$ cat src/rtl/tap_pkg.sv
// Shared TAP definitions: controller state encodings, instruction codes and
// the IR capture pattern used by the tap_data_regs slice.
package tap_pkg;

  typedef enum logic [3:0] {
    TAP_EX2_DR   = 4'h0,
    TAP_EX1_DR   = 4'h1,
    TAP_SH_DR    = 4'h2,
    TAP_PAUSE_DR = 4'h3,
    TAP_SEL_IR   = 4'h4,
    TAP_UPD_DR   = 4'h5,
    TAP_CAP_DR   = 4'h6,
    TAP_SEL_DR   = 4'h7,
    TAP_EX2_IR   = 4'h8,
    TAP_EX1_IR   = 4'h9,
    TAP_SH_IR    = 4'hA,
    TAP_PAUSE_IR = 4'hB,
    TAP_RTI      = 4'hC,
    TAP_UPD_IR   = 4'hD,
    TAP_CAP_IR   = 4'hE,
    TAP_TLR      = 4'hF
  } tap_state_e;

  localparam logic [3:0] INSTR_IDCODE = 4'h1;
  localparam logic [3:0] INSTR_USER   = 4'h2;
  localparam logic [3:0] INSTR_BYPASS = 4'hF;
  localparam logic [3:0] IR_CAPTURE   = 4'b0101;

endpackage

$ cat src/rtl/tap_shift_reg.sv
// Capture/shift register used for the IR and the wide data registers.
// Shifts right with tdi entering the MSB; capture has priority over shift.
module tap_shift_reg #(
  parameter int W = 4
) (
  input  logic         clk,
  input  logic         rst_n,
  input  logic         capture,
  input  logic         shift,
  input  logic [W-1:0] load_val,
  input  logic         tdi,
  output logic [W-1:0] q
);

  always_ff @(posedge clk or negedge rst_n) begin
    if (!rst_n) begin
      q <= '0;
    end else if (capture) begin
      q <= load_val;
    end else if (shift) begin
      q <= {tdi, q[W-1:1]};
    end
  end

endmodule

$ cat src/rtl/tap_data_regs.sv
// JTAG instruction and data registers (IDCODE, BYPASS, optional USER) driven
// by an upstream TAP state. Define TAP_USER_DR_EN to build the USER register.
module tap_data_regs
  import tap_pkg::*;
#(
  parameter logic [31:0] IDCODE_VAL = 32'h1000_0A5B,
  parameter int          USER_W     = 8
) (
  input  logic              GCLK_Pad,
  input  logic              TRST_Pad,
  input  logic [3:0]        tap_state,
  input  logic              TDI_Pad,
  output logic              TDO_Pad,
  output logic              TDO_EN,
  output logic [3:0]        ir_out,
  output logic [USER_W-1:0] user_dr
);

  tap_state_e st;
  assign st = tap_state_e'(tap_state);

  logic cap_ir, sh_ir, upd_ir, cap_dr, sh_dr, upd_dr, tlr;
  assign cap_ir = (st == TAP_CAP_IR);
  assign sh_ir  = (st == TAP_SH_IR);
  assign upd_ir = (st == TAP_UPD_IR);
  assign cap_dr = (st == TAP_CAP_DR);
  assign sh_dr  = (st == TAP_SH_DR);
  assign upd_dr = (st == TAP_UPD_DR);
  assign tlr    = (st == TAP_TLR);

  // Decode from ir_out only, so a DR scan always uses the last updated IR.
  logic sel_idcode, sel_bypass;
  assign sel_idcode = (ir_out == INSTR_IDCODE);

  logic [3:0] ir_q;
  tap_shift_reg #(.W(4)) u_ir_sr (
    .clk      (GCLK_Pad),
    .rst_n    (TRST_Pad),
    .capture  (cap_ir),
    .shift    (sh_ir),
    .load_val (IR_CAPTURE),
    .tdi      (TDI_Pad),
    .q        (ir_q)
  );

  logic [31:0] idcode_q;
  tap_shift_reg #(.W(32)) u_idcode_sr (
    .clk      (GCLK_Pad),
    .rst_n    (TRST_Pad),
    .capture  (cap_dr && sel_idcode),
    .shift    (sh_dr && sel_idcode),
    .load_val (IDCODE_VAL),
    .tdi      (TDI_Pad),
    .q        (idcode_q)
  );

  // Only bit 0 of the IDCODE chain is ever observed.
  logic unused_idcode_bits;
  assign unused_idcode_bits = ^idcode_q[31:1];

  logic bypass_q;
  logic dr_bit0;

`ifdef TAP_USER_DR_EN
  logic              sel_user;
  logic [USER_W-1:0] user_q;
  assign sel_user   = (ir_out == INSTR_USER);
  assign sel_bypass = !sel_idcode && !sel_user;

  tap_shift_reg #(.W(USER_W)) u_user_sr (
    .clk      (GCLK_Pad),
    .rst_n    (TRST_Pad),
    .capture  (cap_dr && sel_user),
    .shift    (sh_dr && sel_user),
    .load_val (user_dr),
    .tdi      (TDI_Pad),
    .q        (user_q)
  );

  always_ff @(posedge GCLK_Pad or negedge TRST_Pad) begin
    if (!TRST_Pad) begin
      user_dr <= '0;
    end else if (upd_dr && sel_user) begin
      user_dr <= user_q;
    end
  end

  assign dr_bit0 = sel_idcode ? idcode_q[0] : (sel_user ? user_q[0] : bypass_q);
`else
  assign sel_bypass = !sel_idcode;
  assign user_dr    = '0;
  assign dr_bit0    = sel_idcode ? idcode_q[0] : bypass_q;
`endif

  always_ff @(posedge GCLK_Pad or negedge TRST_Pad) begin
    if (!TRST_Pad) begin
      bypass_q <= 1'b0;
    end else if (cap_dr && sel_bypass) begin
      bypass_q <= 1'b0;
    end else if (sh_dr && sel_bypass) begin
      bypass_q <= TDI_Pad;
    end
  end

  always_ff @(posedge GCLK_Pad or negedge TRST_Pad) begin
    if (!TRST_Pad) begin
      ir_out <= INSTR_IDCODE;
    end else if (tlr) begin
      ir_out <= INSTR_IDCODE;
    end else if (upd_ir) begin
      ir_out <= ir_q;
    end
  end

  // TDO_EN is a valid strobe qualifying TDO_Pad for exactly one cycle per
  // shift edge; there is no ready, the pad consumes every bit presented.
  always_ff @(posedge GCLK_Pad or negedge TRST_Pad) begin
    if (!TRST_Pad) begin
      TDO_Pad <= 1'b0;
      TDO_EN  <= 1'b0;
    end else if (sh_ir) begin
      TDO_Pad <= ir_q[0];
      TDO_EN  <= 1'b1;
    end else if (sh_dr) begin
      TDO_Pad <= dr_bit0;
      TDO_EN  <= 1'b1;
    end else begin
      TDO_Pad <= 1'b0;
      TDO_EN  <= 1'b0;
    end
  end

endmodule

$ cat config.mk
export PLATFORM = ihp-sg13g2
export DESIGN_NAME = tap_data_regs
export DESIGN_NICKNAME = d
export VERILOG_FILES = /design/src/rtl/tap_pkg.sv /design/src/rtl/tap_shift_reg.sv /design/src/rtl/tap_data_regs.sv
export SDC_FILE = /design/constraint.sdc
export NUM_CORES = 1
export LEC_CHECK = 0
export BUFFER_PORTS_ARGS = -buffer_cell sg13g2_buf_2
export CORE_MARGIN = 30
export CORE_UTILIZATION = 35
export DETAILED_ROUTE_END_ITERATION = 8
export PLACE_DENSITY = 0.52
export SKIP_LAST_GASP = 1
export SLEW_MARGIN = 20
export SYNTH_ARGS = -nofsm -noshare
export SYNTH_HDL_FRONTEND = slang
export SYNTH_SLANG_ARGS = --single-unit
$ cat constraint.sdc
create_clock -name GCLK_Pad -period 1.21 [get_ports GCLK_Pad]
set_clock_uncertainty 0.15 [all_clocks]
set_input_delay 0.1815 -clock GCLK_Pad [delete_from_list [all_inputs] [get_ports GCLK_Pad]]
set_output_delay 0.1815 -clock GCLK_Pad [all_outputs]
set_load 0.005 [all_outputs]
---- Word-level counts from Yosys, hierarchy flattened ----
Index checks and enable logic that the tools add are counted.
storage, ports and cells
  flip-flop bits (word level) ............. 43
  bits of input ports ..................... 7
  output and inout bits ................... 14
operators by class
  equal/unequal tests ..................... 7
  multiplexer cells ....................... 13
  reductions and logical operators ........ 9
operators with widths
  cell                  count
  $mux W32              2
  $eq A4 B4 Y1 const B  4
  $mux W4               4
  $reduce_bool A2 Y1    4
  $mux W1               7
  $eq A4 B1 Y1 const B  1
  $eq A4 B2 Y1 const B  1
  $eq A4 B3 Y1 const B  1
  $logic_and A1 B1 Y1   4
  $logic_not A1 Y1      1

---- Logic depth before layout (Yosys ltp) ----
Gate-level depths: netlist (run 1).
  depth in word-level cells ............... 5
  mapped depth ............................ 4
  gate-level depth less buffers ........... 3

---- Cells and area by module ----
A second synthesis (run 1) with hierarchy kept.
second synthesis, totals
  cells, all modules ...................... 165
  area total of the unflattened synthesis .. 4060.6 um^2
modules (own cells, without submodules)
  module                       instances  cells each  area each (um^2)  sequential area each (um^2)
  tap_shift_reg (u_idcode_sr)  1          104         2966.5            1567.6
  tap_data_regs                1          49          753.0             342.9
  tap_shift_reg (u_ir_sr)      1          12          341.1             196.0

---- Worst setup path before layout (run 1) ----
Ideal clock, no wire load.
  path type ............................... reg2reg
  start point ............................. register ir_out[2]
  end point ............................... register u_idcode_sr.q[31]
  arrival ................................. 0.913 ns
  data required time ...................... 0.938 ns
  slack ................................... 0.025 ns
  stages on the path, launching flop included .. 5
  buffers on the path ..................... 1
  cells stage by stage .................... dfrbpq_1 or4_1 nor3_2 buf_8 mux2_1
between the ends
  longest elaborated chain between the ends .. 3
  elaborated cells on any way between the ends .. 5
  classes of those cells .................. 1 x eq/ne; 1 x mux; 3 x reduce/logical
RTL lines
  item                                            RTL line                                  source
  start, declared                                 tap_data_regs.sv:15                       output logic [3:0] ir_out,
  start signal, assigned                          tap_data_regs.sv:111                      ir_out <= ir_q;
  $eq A4 B1 Y1 *                                  tap_data_regs.sv:33                       assign sel_idcode = (ir_out == INSTR_IDCODE);
  $logic_and A1 B1 Y1 (on tied branches)          tap_data_regs.sv:50, tap_data_regs.sv:51
  $mux W32 or $reduce_bool A2 Y1 (tied branches)  --
  end signal, assigned                            tap_shift_reg.sv:19                       q <= load_val;
  end signal, assigned                            tap_shift_reg.sv:21                       q <= {tdi, q[W-1:1]};
  end, declared                                   tap_shift_reg.sv:12                       output logic [W-1:0] q
Mark *: on every way between the ends. The rest lies on a longest branch, timed or not.
A chain may end at the register's enable or synchronous reset.

---- Worst setup path in the final report (run 1) ----
  start point ............................. register ir_out[1]
  end point ............................... register u_idcode_sr.q[25]
The elaborated chain is that of the path after synthesis.

==> results of run 1 <==
synth_stat cells (all sizes together):
cell | number | area (um^2)
nand3b | 1 | 12.7
nor4 | 1 | 10.9
inv | 3 | 16.3
a21oi | 2 | 18.1
tielo | 1 | 7.26
nor2 | 1 | 7.26
a21o | 2 | 25.4
nand2b | 5 | 50.8
nor3 | 7 | 70.8
nand3 | 1 | 9.07
or2 | 8 | 72.6
nand2 | 5 | 36.3
or4 | 1 | 14.5
buf | 17 | 172
o21ai | 4 | 36.3
nor2b | 24 | 218
dfrbpq | 43 | 2110
mux2 | 35 | 639
kinds of logic (layout without fill, tap and decap cells):
family                 count (synthesis)  after routing
and+or+nand+nor                       54             54
DFF                                   43             43
muxes                                 35             35
buffers and inverters                 20             55
AOI/OAI and AO/OA                      8              8
other                                  1              8
path summary, 6_finish.rpt:
check                                    startpoint                            end  slack [ns]
max                           ir_out[1]$_DFFE_PN0P_  u_idcode_sr.q[25]$_DFFE_PN0P_        0.03
min                                        TRST_Pad   u_idcode_sr.q[5]$_DFFE_PN0P_        0.04
max reg2reg                   ir_out[1]$_DFFE_PN0P_  u_idcode_sr.q[25]$_DFFE_PN0P_        0.03
min reg2reg                u_ir_sr.q[1]$_DFFE_PN0P_       u_ir_sr.q[1]$_DFFE_PN0P_        0.16
max in group asynchronous                  TRST_Pad       u_ir_sr.q[0]$_DFFE_PN0P_        0.57
min in group GCLK_Pad                  tap_state[1]          ir_out[0]$_DFFE_PN1P_        0.05
state kept, by name, indices dropped and copies added (netlist names):
name / flops
u_idcode_sr.q: 32
ir_out: 4
u_ir_sr.q: 4
TDO_EN: 1
TDO_Pad: 1
bypass_q: 1
layout make-up:
class / instances / area share [%]
Sequential cell: 43 / 52.9
Multi-Input combinational cell: 97 / 30.6
Timing Repair Buffer: 38 / 10.7
Clock buffer: 9 / 3.28
Tie cell: 8 / 1.46
Clock inverter: 5 / 0.682
Inverter: 3 / 0.409
layer usage:
layer	wire [um]	up-vias	share of wire (%)	GRT usage (%)
Metal1	-	638	-	-
Metal2	2850	520	56	7.22
Metal3	2220	7	43	4.47
Metal4	47	0	0.92	0.0174
Metal5	0	-	0	0
where the power goes:
| group | total, W | switching [W] | internal, W |
|---|---|---|---|
| logic | 0.000476 | 0.000156 | 0.000321 |
| clock network | 0.000607 | 0.000321 | 0.000285 |
| registers | 0.00245 | 0.000102 | 0.00234 |
| total | 0.00353 | 0.000579 | 0.00295 |
stage by stage:
stage	std cells	utilization [%]
finish	203	40.6
detailed placement	184	38.2
floorplan	168	-
CTS	199	40.0
global route	203	40.6
global placement	184	38.2
what timing repair did:
action                                  CTS  global route
gates cloned                              0             0
endpoints found under the hold margin     1             0
endpoints found under the setup margin    8            10
hold buffers                              1             0
setup buffers                             0             4
pin swaps                                 0             2
resized for setup                         1             3
==> key figures, run 1 <==
STA
  – Final TNS setup: 0 ns
  – Final hold violation count: 0
  – Setup-failing EPs final: 0
  – Setup repair after global routing missed its margin: yes
  – Maximum achievable frequency: 846 MHz
  – Max-slew violation count: 0
  – Worst Max-Slew Pin Slew: 0.260 ns
  – Fin crit period: 1.18 ns
  – Normalized max-slew margin: 89.6%
  – Pins over their fanout limit: 0
  – Share of the cycle needed by the critical path after routing: 97.7%
  – Hold slack final: 0.0429 ns
  – Final worst-path setup slack: 0.0282 ns

CTS
  – Number of clock buffers inserted by TritonCTS: 9
  – Clock tree root buffer cell: buf_4
  – Htree depth: 3
  – Clock Latency Late Sink: 0.23 ns
  – CTS tree: built
  – Clock-pin transition on the worst setup and hold timing paths: 0.04 ns
  – Number of sinks on the clock net: 43
  – Clk buf depth: 2

Synthesis
  – Post-synthesis cell count: 161
  – Area of the mapped netlist: 3520 um^2
  – Main combinational cell family by area after synthesis: multiplexers
  – Share of the yosys chip area belonging to registers: 59.8%
  – Compound-gate portion of the synthesized area: 2.27%
  – Average footprint of a synthesized cell: 21.9 um^2
  – Share of synthesized area spent on multiplexers: 18.1%
  – Basic-gate share of the synthesized area counting and, or, nand and nor cells: 14.3%
  – Parity-gate share of the synthesized area counting xor and xnor cells: 0%
  – Number of warnings reported in the yosys synthesis log: 1
  – Netlist cell types: 22
  – Post-synthesis register bit count: 43

Routing
  – DRT iter0 DRCs: 68
  – Overall routed net length: 5.11 mm
  – Length of the first detailed-routing pass in iterations: 4
  – Routed len/inst: 25.2 um
  – DRC violations left: 0
  – Via count: 1165
  – Post-DRT Antenna Nets: 0
  – Detailed-route vias per instance: 5.74

Pwr
  – Cell leakage power: 386 nW
  – Sum of internal, switching and leakage power: 0.00353 W
  – Peak supply drop: 5.50 mV
  – Power density of the placed cells: 885 nW/um^2

Floorplanning
  – Cell row count: 26
  – Total Die Area: 25700 um^2
  – Die outline height: 160 um
  – Tapcells: 0
  – Die X-Extent: 160 um
  – Core region area: 9810 um^2
  – Initial Util: 35.9%
  – Number of top-level design ports: 21

GRT
  – First-pass GRT wire length: 8.09 mm
  – Pin count of the biggest net entering global routing: 9
  – Number of antenna violations at the first check in global routing: 0
  – Via count of the first global-routing pass: 1258
  – GR Overflow Total: 0
  – All-layer global routing usage: 2.85%

Worst setup path
  – Number of buffer and inverter stages on the critical path: 2
  – Worst setup path category: register to register
  – Largest delay share family, worst path: simple AND/OR/NAND/NOR gates
  – Worst path arrival time: 1.15 ns
  – Slowest library cell on the worst path: or4_1
  – Series of cell instances along the critical path: or4_1, nor3_2, buf_8, buf_8, mux2_1
  – CP endpoint kind: register
  – Most used cell, CP: buf_8
  – Cell count of the worst reg-to-reg path: 5
  – Launching element type of the critical path: register
  – Worst path depth: 5
  – Worst Path Required: 1.18 ns
  – Highest cell delay on the worst timing path: 0.22 ns
  – Max Fanout on Critical Path: 8

Layout
  – Share of post-route cells with drive strength above 1: 17.7%
  – Area grow syn2layout: 13.2%
  – Post-route standard cell area excluding fillers: 3990 um^2
  – Fillers: 601
  – Area taken by flip-flops and latches: 2110 um^2
  – Most frequent standard cell in the layout excluding fill and tap cells: dfrbpq_1
  – Combined area of the multi-input logic cells: 1220 um^2
  – Commonest cells after routing, fill and taps aside: 42 x dfrbpq_1, 33 x mux2_1, 24 x nor2b_1
  – Number of inserted diodes: 0
  – Post-layout nets: 207

Flow run
  – Max-cap check violation count: 0

Placement
  – Post-Place Worst Slack: -0.0116 ns
  – Post-DP HPWL: 3.76 mm
  – Buffers added on ports: 12
  – Cell area after placement: 3750 um^2
  – Final weighted congestion in routability-driven placement: 0.514

Outcome
  – Status: completed

Worst hold path
  – Class of the tightest hold or removal check: primary input to async pin
(Power assumes the default switching activity.)
==> run 2: changes to the inputs <==
- CTS_BUF_LIST: default -> sg13g2_buf_8
==> key figures, run 2 (synthesis results as in run 1) <==
STA
  – Setup-failing EPs final: 0 (unchanged)
  – Maximum achievable frequency: 853 MHz (was 846 MHz)
  – Final hold violation count: 0 (unchanged)
  – Worst Max-Slew Pin Slew: 0.261 ns (was 0.260 ns)
  – Normalized max-slew margin: 89.6% (about the same)
  – Pins over their fanout limit: 0 (unchanged)
  – Fin crit period: 1.17 ns (was 1.18 ns)
  – Setup repair after global routing missed its margin: yes (unchanged)
  – Share of the cycle needed by the critical path after routing: 96.9% (was 97.7%)
  – Final TNS setup: 0 ns (unchanged)
  – Max-slew violation count: 0 (unchanged)

Worst setup path
  – Number of buffer and inverter stages on the critical path: 2 (unchanged)
  – Reg2Reg Setup Slack: 0.04 ns (was 0.03 ns)
  – Worst path arrival time: 1.08 ns (was 1.15 ns)
  – Slowest library cell on the worst path: or4_1 (unchanged)
  – Max Fanout on Critical Path: 8 (unchanged)
  – Worst Path Required: 1.12 ns (was 1.18 ns)
  – CP endpoint kind: register (unchanged)
  – Worst reg2reg endpoint: u_idcode_sr.q[11]$_DFFE_PN0P_ (was u_idcode_sr.q[25]$_DFFE_PN0P_)
  – Cell count of the worst reg-to-reg path: 5 (unchanged)
  – Series of cell instances along the critical path: or4_1, nor3_2, buf_8, buf_8, mux2_2 (was or4_1, nor3_2, buf_8, buf_8, mux2_1)
  – Highest cell delay on the worst timing path: 0.22 ns (about the same)
  – Largest delay share family, worst path: simple AND/OR/NAND/NOR gates (unchanged)
  – Worst setup path category: register to register (unchanged)
  – Source of the worst register-to-register timing path: ir_out[0]$_DFFE_PN1P_ (was ir_out[1]$_DFFE_PN0P_)
  – Launching element type of the critical path: register (unchanged)
  – Most used cell, CP: buf_8 (unchanged)

CTS
  – Clock Latency Late Sink: 0.17 ns (was 0.23 ns)
  – Htree depth: 3 (unchanged)
  – Number of clock buffers inserted by TritonCTS: 9 (unchanged)
  – Hold buffer count at CTS: 0 (was 1)
  – Number of sinks on the clock net: 43 (unchanged)
  – CTS tree: built (unchanged)
  – Clock-pin transition on the worst setup and hold timing paths: 0.03 ns (was 0.04 ns)
  – Clock tree root buffer cell: buf_8 (was buf_4)
  – Clk buf depth: 2 (unchanged)

Routing
  – Overall routed net length: 5.05 mm (was 5.11 mm)
  – Wire length on Metal2: 2.80 mm (was 2.85 mm)
  – DR WL Metal3: 2.22 mm (about the same)
  – Routed len/inst: 25.3 um (was 25.2 um)
  – DRT iter0 DRCs: 71 (was 68)
  – DRC violations left: 0 (unchanged)
  – Post-DRT Antenna Nets: 0 (unchanged)
  – Length of the first detailed-routing pass in iterations: 4 (unchanged)
  – Detailed-route vias per instance: 5.74 (about the same)
  – Metal4 wire length: 28 um (was 47 um)
  – Via count: 1148 (was 1165)

Floorplanning
  – Number of top-level design ports: 21 (unchanged)
  – Total Die Area: 25700 um^2 (unchanged)
  – Core region area: 9810 um^2 (unchanged)
  – Die X-Extent: 160 um (unchanged)
  – Cell row count: 26 (unchanged)
  – Initial Util: 35.9% (unchanged)
  – Die outline height: 160 um (unchanged)
  – Tapcells: 0 (unchanged)

GRT
  – Pin count of the biggest net entering global routing: 9 (unchanged)
  – First-pass GRT wire length: 8.09 mm (unchanged)
  – GR Overflow Total: 0 (unchanged)
  – Number of antenna violations at the first check in global routing: 0 (unchanged)
  – All-layer global routing usage: 2.84% (was 2.85%)
  – Via count of the first global-routing pass: 1260 (was 1258)

Placement
  – Final weighted congestion in routability-driven placement: 0.514 (unchanged)
  – Cell area after placement: 3750 um^2 (unchanged)
  – Buffers added on ports: 12 (unchanged)
  – Post-DP HPWL: 3.76 mm (unchanged)

Layout
  – Area grow syn2layout: 14.0% (was 13.2%)
  – Number of inserted diodes: 0 (unchanged)
  – Fillers: 596 (was 601)
  – Post-layout util: 40.9% (was 40.6%)
  – Share of post-route cells with drive strength above 1: 18.0% (was 17.7%)
  – Most frequent standard cell in the layout excluding fill and tap cells: dfrbpq_1 (unchanged)
  – Top Registers: u_idcode_sr.q x32, ir_out x4, u_ir_sr.q x4 (unchanged)
  – Number of flip-flops in the largest register: 32 (unchanged)
  – Register with the highest flop count: u_idcode_sr.q (unchanged)
  – Commonest cells after routing, fill and taps aside: 42 x dfrbpq_1, 33 x mux2_1, 24 x nor2b_1 (unchanged)
  – Post-layout nets: 204 (was 207)
  – Post-route standard cell area excluding fillers: 4020 um^2 (was 3990 um^2)

Flow run
  – Max-cap check violation count: 0 (unchanged)

Worst hold path
  – Worst Hold Depth: 2
  – Endpoint, Worst Hold: TDO_EN$_DFF_PN0_
  – Beginning of the worst hold path: tap_state[2]
  – Class of the tightest hold or removal check: primary input to register (was primary input to async pin)

Pwr
  – Cell leakage power: 386 nW (about the same)
  – Sequential group share of total power: 63.8% (was 69.3%)
  – Clock share of power: 24.1% (was 17.2%)
  – Peak supply drop: 9.97 mV (was 5.50 mV)
  – Int Pwr: 0.00322 W (was 0.00295 W)
  – Power density of the placed cells: 958 nW/um^2 (was 885 nW/um^2)
  – Fraction of power spent switching nets: 16.2% (was 16.4%)
  – Combinational fraction of design power: 12.1% (was 13.5%)
  – Switching power of the nets: 0.000622 W (was 0.000579 W)

Outcome
  – Status: completed (unchanged)
==> run 2: worst max path at each step <==
stage / cells after the start / startpoint / endpoint / slack, ns
after global placement: 5 / tap_state[0] / u_idcode_sr.q[7]$_DFFE_PN0P_ / 0.04
after CTS: 5 / ir_out[1]$_DFFE_PN0P_ / u_idcode_sr.q[28]$_DFFE_PN0P_ / 0.01
after global routing: 5 / ir_out[1]$_DFFE_PN0P_ / u_idcode_sr.q[11]$_DFFE_PN0P_ / -0.005
after floorplan: 4 / ir_out[2]$_DFFE_PN0P_ / u_idcode_sr.q[31]$_DFFE_PN0P_ / 0.03
final: 5 / ir_out[0]$_DFFE_PN1P_ / u_idcode_sr.q[11]$_DFFE_PN0P_ / 0.04
after detailed placement: 4 / ir_out[1]$_DFFE_PN0P_ / u_idcode_sr.q[4]$_DFFE_PN0P_ / -0.01
==> run 2: per-stage QoR <==
step	std cells	worst slack [ns]	hold WS (ns)	power (W)
after CTS	198	0.0135	0.0536	0.00387
final	200	0.0371	0.0543	0.00385
after global routing	200	-0.00476	0.0659	0.00399
after floorplan	168	0.0250	0.123	0.00280
after global placement	184	0.0359	0.140	0.00291
after detailed placement	184	-0.0116	0.146	0.00293
==> run 2: area by class of cell <==
cell class | count | area, um^2 | share of cell area, %
repair buffers | 35 | 374 | 9.30
tie cells | 8 | 58.1 | 1.45
multi-input cells | 97 | 1220 | 30.4
clock inverters | 5 | 27.2 | 0.678
clock buffers | 9 | 212 | 5.28
inverters | 3 | 16.3 | 0.407
flip-flops and latches | 43 | 2110 | 52.5
==> run 2: what timing repair did <==
action | 4_1_cts | 5_1_grt
setup endpoints to repair | 8 | 7
pin swaps | 0 | 1
gates resized for setup | 1 | 2
setup buffers | 0 | 2
==> run 2: power groups by stage <==
stage / clock (W) / combinational [W] / sequential (W)
final: 0.000927 / 0.000464 / 0.00246
after global routing: 0.00101 / 0.000507 / 0.00248
after CTS: 0.000948 / 0.000465 / 0.00246
after detailed placement: 0 / 0.000459 / 0.00248
after global placement: 0 / 0.000447 / 0.00246
after floorplan: 0 / 0.000358 / 0.00244
==> run 2: routing by layer <==
layer | up-vias | global-route usage (%) | share of wire (%)
Metal2 | 508 | 7.19 | 55
Metal1 | 633 | - | -
Metal3 | 7 | 4.46 | 44
Metal4 | 0 | 0.0174 | 0.55
Metal5 | - | 0 | 0
==> run 3: changes to the inputs <==
- ABC_AREA: default -> 1
- RECOVER_POWER: default -> 100
- SKIP_LAST_GASP: 1 -> default
==> key figures, run 3 <==
Worst setup path
  – Worst path arrival time: 0.98 ns (was 1.08 ns)
  – CP endpoint kind: register (unchanged)
  – Launching element type of the critical path: register (unchanged)
  – Launching instance or port of the critical path: ir_out[2]$_DFFE_PN0P_ (was ir_out[0]$_DFFE_PN1P_)
  – Worst setup path category: register to register (unchanged)
  – Max Fanout on Critical Path: 8 (unchanged)
  – Source of the worst register-to-register timing path: ir_out[2]$_DFFE_PN0P_ (was ir_out[0]$_DFFE_PN1P_)
  – Worst Path Required: 1.11 ns (was 1.12 ns)

Synthesis
  – Share of Yosys cell area claimed by the top area cell type: 59.5% (was 59.8%)
  – Area of the mapped netlist: 3540 um^2 (was 3520 um^2)
  – Synth cell count leaders: 53 x nand2_1, 43 x dfrbpq_1, 29 x o21ai_1, 15 x inv_1, 11 x buf_1 (was 43 x dfrbpq_1, 33 x mux2_1, 24 x nor2b_1, 14 x buf_1, 8 x or2_1)
  – Average footprint of a synthesized cell: 17.4 um^2 (was 21.9 um^2)
  – Netlist cell types: 19 (was 22)
  – Post-synthesis cell count: 204 (was 161)
  – Dominant register cell in the synthesized netlist: dfrbpq_1 (unchanged)
  – Synth top area cells: dfrbpq_1 60%, nand2_1 11%, o21ai_1 7.4% (was dfrbpq_1 60%, mux2_1 17%, nor2b_1 6.2%)
  – Library cell with the highest instance count after synthesis: nand2_1 (was dfrbpq_1)
  – Cell type with the largest total area after synthesis: dfrbpq_1 (unchanged)
  – Number of warnings reported in the yosys synthesis log: 1 (unchanged)
  – Post-synthesis register bit count: 43 (unchanged)
  – Share of the yosys chip area belonging to registers: 59.5% (was 59.8%)

Floorplanning
  – Die X-Extent: 161 um (was 160 um)
  – Tapcells: 0 (unchanged)
  – Die outline height: 161 um (was 160 um)
  – Cell row count: 26 (unchanged)
  – Number of top-level design ports: 21 (unchanged)
  – Initial Util: 35.9% (about the same)
  – Core region area: 9860 um^2 (was 9810 um^2)
  – Total Die Area: 25800 um^2 (was 25700 um^2)

STA
  – Final worst-path setup slack: 0.136 ns (was 0.0371 ns)
  – Final TNS setup: 0 ns (unchanged)
  – Setup-failing EPs final: 0 (unchanged)
  – Normalized max-slew margin: 87.7% (was 89.6%)
  – Fin crit period: 1.07 ns (was 1.17 ns)
  – Pins over their fanout limit: 0 (unchanged)
  – Maximum achievable frequency: 931 MHz (was 853 MHz)
  – Share of the cycle needed by the critical path after routing: 88.7% (was 96.9%)
  – Final hold violation count: 0 (unchanged)
  – Max-slew violation count: 0 (unchanged)
  – Setup repair after global routing missed its margin: no (was yes)
  – Worst Max-Slew Pin Slew: 0.309 ns (was 0.261 ns)

Pwr
  – Peak supply drop: 7.47 mV (was 9.97 mV)
  – Sequential group share of total power: 66.0% (was 63.8%)
  – Int Pwr: 0.00297 W (was 0.00322 W)
  – Clock share of power: 25.6% (was 24.1%)
  – Switching power of the nets: 0.000624 W (was 0.000622 W)
  – Power density of the placed cells: 928 nW/um^2 (was 958 nW/um^2)
  – Combinational fraction of design power: 8.4% (was 12.1%)
  – Fraction of power spent switching nets: 17.4% (was 16.2%)
  – Cell leakage power: 388 nW (was 386 nW)

GRT
  – Number of antenna violations at the first check in global routing: 0 (unchanged)
  – Via count of the first global-routing pass: 1437 (was 1260)
  – GR Overflow Total: 0 (unchanged)
  – Pin count of the biggest net entering global routing: 9 (unchanged)
  – First-pass GRT wire length: 8.33 mm (was 8.09 mm)
  – All-layer global routing usage: 2.96% (was 2.84%)

Layout
  – Number of flip-flops in the largest register: 32 (unchanged)
  – Top Registers: u_idcode_sr.q x32, ir_out x4, u_ir_sr.q x4 (unchanged)
  – Commonest cells after routing, fill and taps aside: 53 x nand2_1, 43 x dfrbpq_1, 32 x buf_1 (was 42 x dfrbpq_1, 33 x mux2_1, 24 x nor2b_1)
  – Share of post-route cells with drive strength above 1: 10.6% (was 18.0%)
  – Register with the highest flop count: u_idcode_sr.q (unchanged)
  – Area grow syn2layout: 9.33% (was 14.0%)
  – Fillers: 631 (was 596)
  – Most frequent standard cell in the layout excluding fill and tap cells: nand2_1 (was dfrbpq_1)
  – Number of inserted diodes: 0 (unchanged)
  – Post-layout nets: 250 (was 204)

Flow run
  – Max-cap check violation count: 0 (unchanged)

CTS
  – Hold buffer count at CTS: 0 (unchanged)
  – Clk buf depth: 2 (unchanged)
  – Number of sinks on the clock net: 43 (unchanged)
  – Number of clock buffers inserted by TritonCTS: 9 (unchanged)
  – CTS tree: built (unchanged)
  – Clock-pin transition on the worst setup and hold timing paths: 0.03 ns (about the same)
  – Post-CTS Setup Repair Bufs: 0 (unchanged)
  – PostCTS Resize Cnt: 0 (was 1)
  – Clock Latency Late Sink: 0.17 ns (about the same)
  – Htree depth: 3 (unchanged)
  – Clock tree root buffer cell: buf_8 (unchanged)

Outcome
  – Status: completed (unchanged)

Routing
  – Overall routed net length: 5.23 mm (was 5.05 mm)
  – DRT iter0 DRCs: 44 (was 71)
  – Post-DRT Antenna Nets: 0 (unchanged)
  – Detailed-route vias per instance: 5.37 (was 5.74)
  – Routed len/inst: 21.3 um (was 25.3 um)
  – Via count: 1321 (was 1148)
  – Length of the first detailed-routing pass in iterations: 4 (unchanged)
  – DRC violations left: 0 (unchanged)

Worst hold path
  – Beginning of the worst hold path: tap_state[0] (was tap_state[2])
  – Class of the tightest hold or removal check: primary input to register (unchanged)

Placement
  – Buffers added on ports: 12 (unchanged)
  – Final weighted congestion in routability-driven placement: 0.485 (was 0.514)
  – Post-Place Worst Slack: 0.0890 ns (was -0.0116 ns)
  – Post-DP HPWL: 4.08 mm (was 3.76 mm)
run 3: changes by cell type after synthesis, sizes merged, moves of 4 or more:
cell,change
nand3,+5
nor2b,-22
mux2,-35
a21oi,+8
o21ai,+25
nand2b,-5
nor2,+4
nor3,+5
nand2,+50
inv,+18
or2,-8
run 3: metal layers:
metal	part of all wire [%]	GRT usage, %	wire length [um]
Metal2	53	6.61	2770
Metal3	47	5.36	2450
Metal4	0.23	0	12
Metal5	0	0	0
run 3: layout make-up:
type                    instances  area (um^2)  share of cell area (%)
clock inverters                 5         27.2                   0.703
repair buffers                 39          312                    8.06
tie cells                       8         58.1                    1.50
flip-flops and latches         43         2110                    54.4
inverters                      21          129                    3.33
clock buffers                   9          212                    5.49
multi-input cells             121         1030                    26.5
run 3: power by group through the flow:
| stage | clock network [W] | logic [W] | registers (W) |
|---|---|---|---|
| 2_1_floorplan | 0 | 0.000228 | 0.00237 |
| 3_3_place_gp | 0 | 0.000309 | 0.00239 |
| 3_5_place_dp | 0 | 0.000318 | 0.00240 |
| 4_1_cts | 0.000942 | 0.000319 | 0.00238 |
| 5_1_grt | 0.000992 | 0.000353 | 0.00239 |
| 6_report | 0.000918 | 0.000302 | 0.00237 |
run 3: path summary, 6_finish.rpt:
kind                       cells past startpoint  slack [ns]                            end
setup / recovery                               8        0.14   u_idcode_sr.q[3]$_DFFE_PN0P_
hold / removal                                 2        0.02               TDO_EN$_DFF_PN0_
setup reg to reg                               8        0.14   u_idcode_sr.q[3]$_DFFE_PN0P_
hold reg to reg                                2        0.14   u_idcode_sr.q[2]$_DFFE_PN0P_
max in group asynchronous                      3        0.41  u_idcode_sr.q[31]$_DFFE_PN0P_
min in group asynchronous                      1        0.19           bypass_q$_DFFE_PN0P_
run 3: kinds of logic after synthesis:
kind of cell	after synthesis	share of synthesized area [%]
flops	43	59.5
buf+inv	39	10.4
compound gates	41	10.6
simple gates	80	19.3
other cells	1	0.205
run 3: critical path, cell delays in order, from the launching register on:
cell      delay [ns]
dfrbpq_1        0.17
inv_1           0.05
nand2_2         0.06
nor2_2          0.09
nand2_2         0.07
buf_4           0.10
buf_2           0.12
nor3_1          0.10
a21oi_1         0.05
run 3: per-stage QoR:
stage,hold slack [ns],util (%),total power (W),std cells,area (um^2)
after floorplan,0.0902,-,0.00260,211,3590
after global routing,0.00836,39.3,0.00374,246,3870
final,0.0163,39.3,0.00359,246,3870
after global placement,0.127,37.4,0.00270,232,3690
after CTS,0.0137,39.8,0.00364,246,3930
after detailed placement,0.131,37.4,0.00271,232,3690
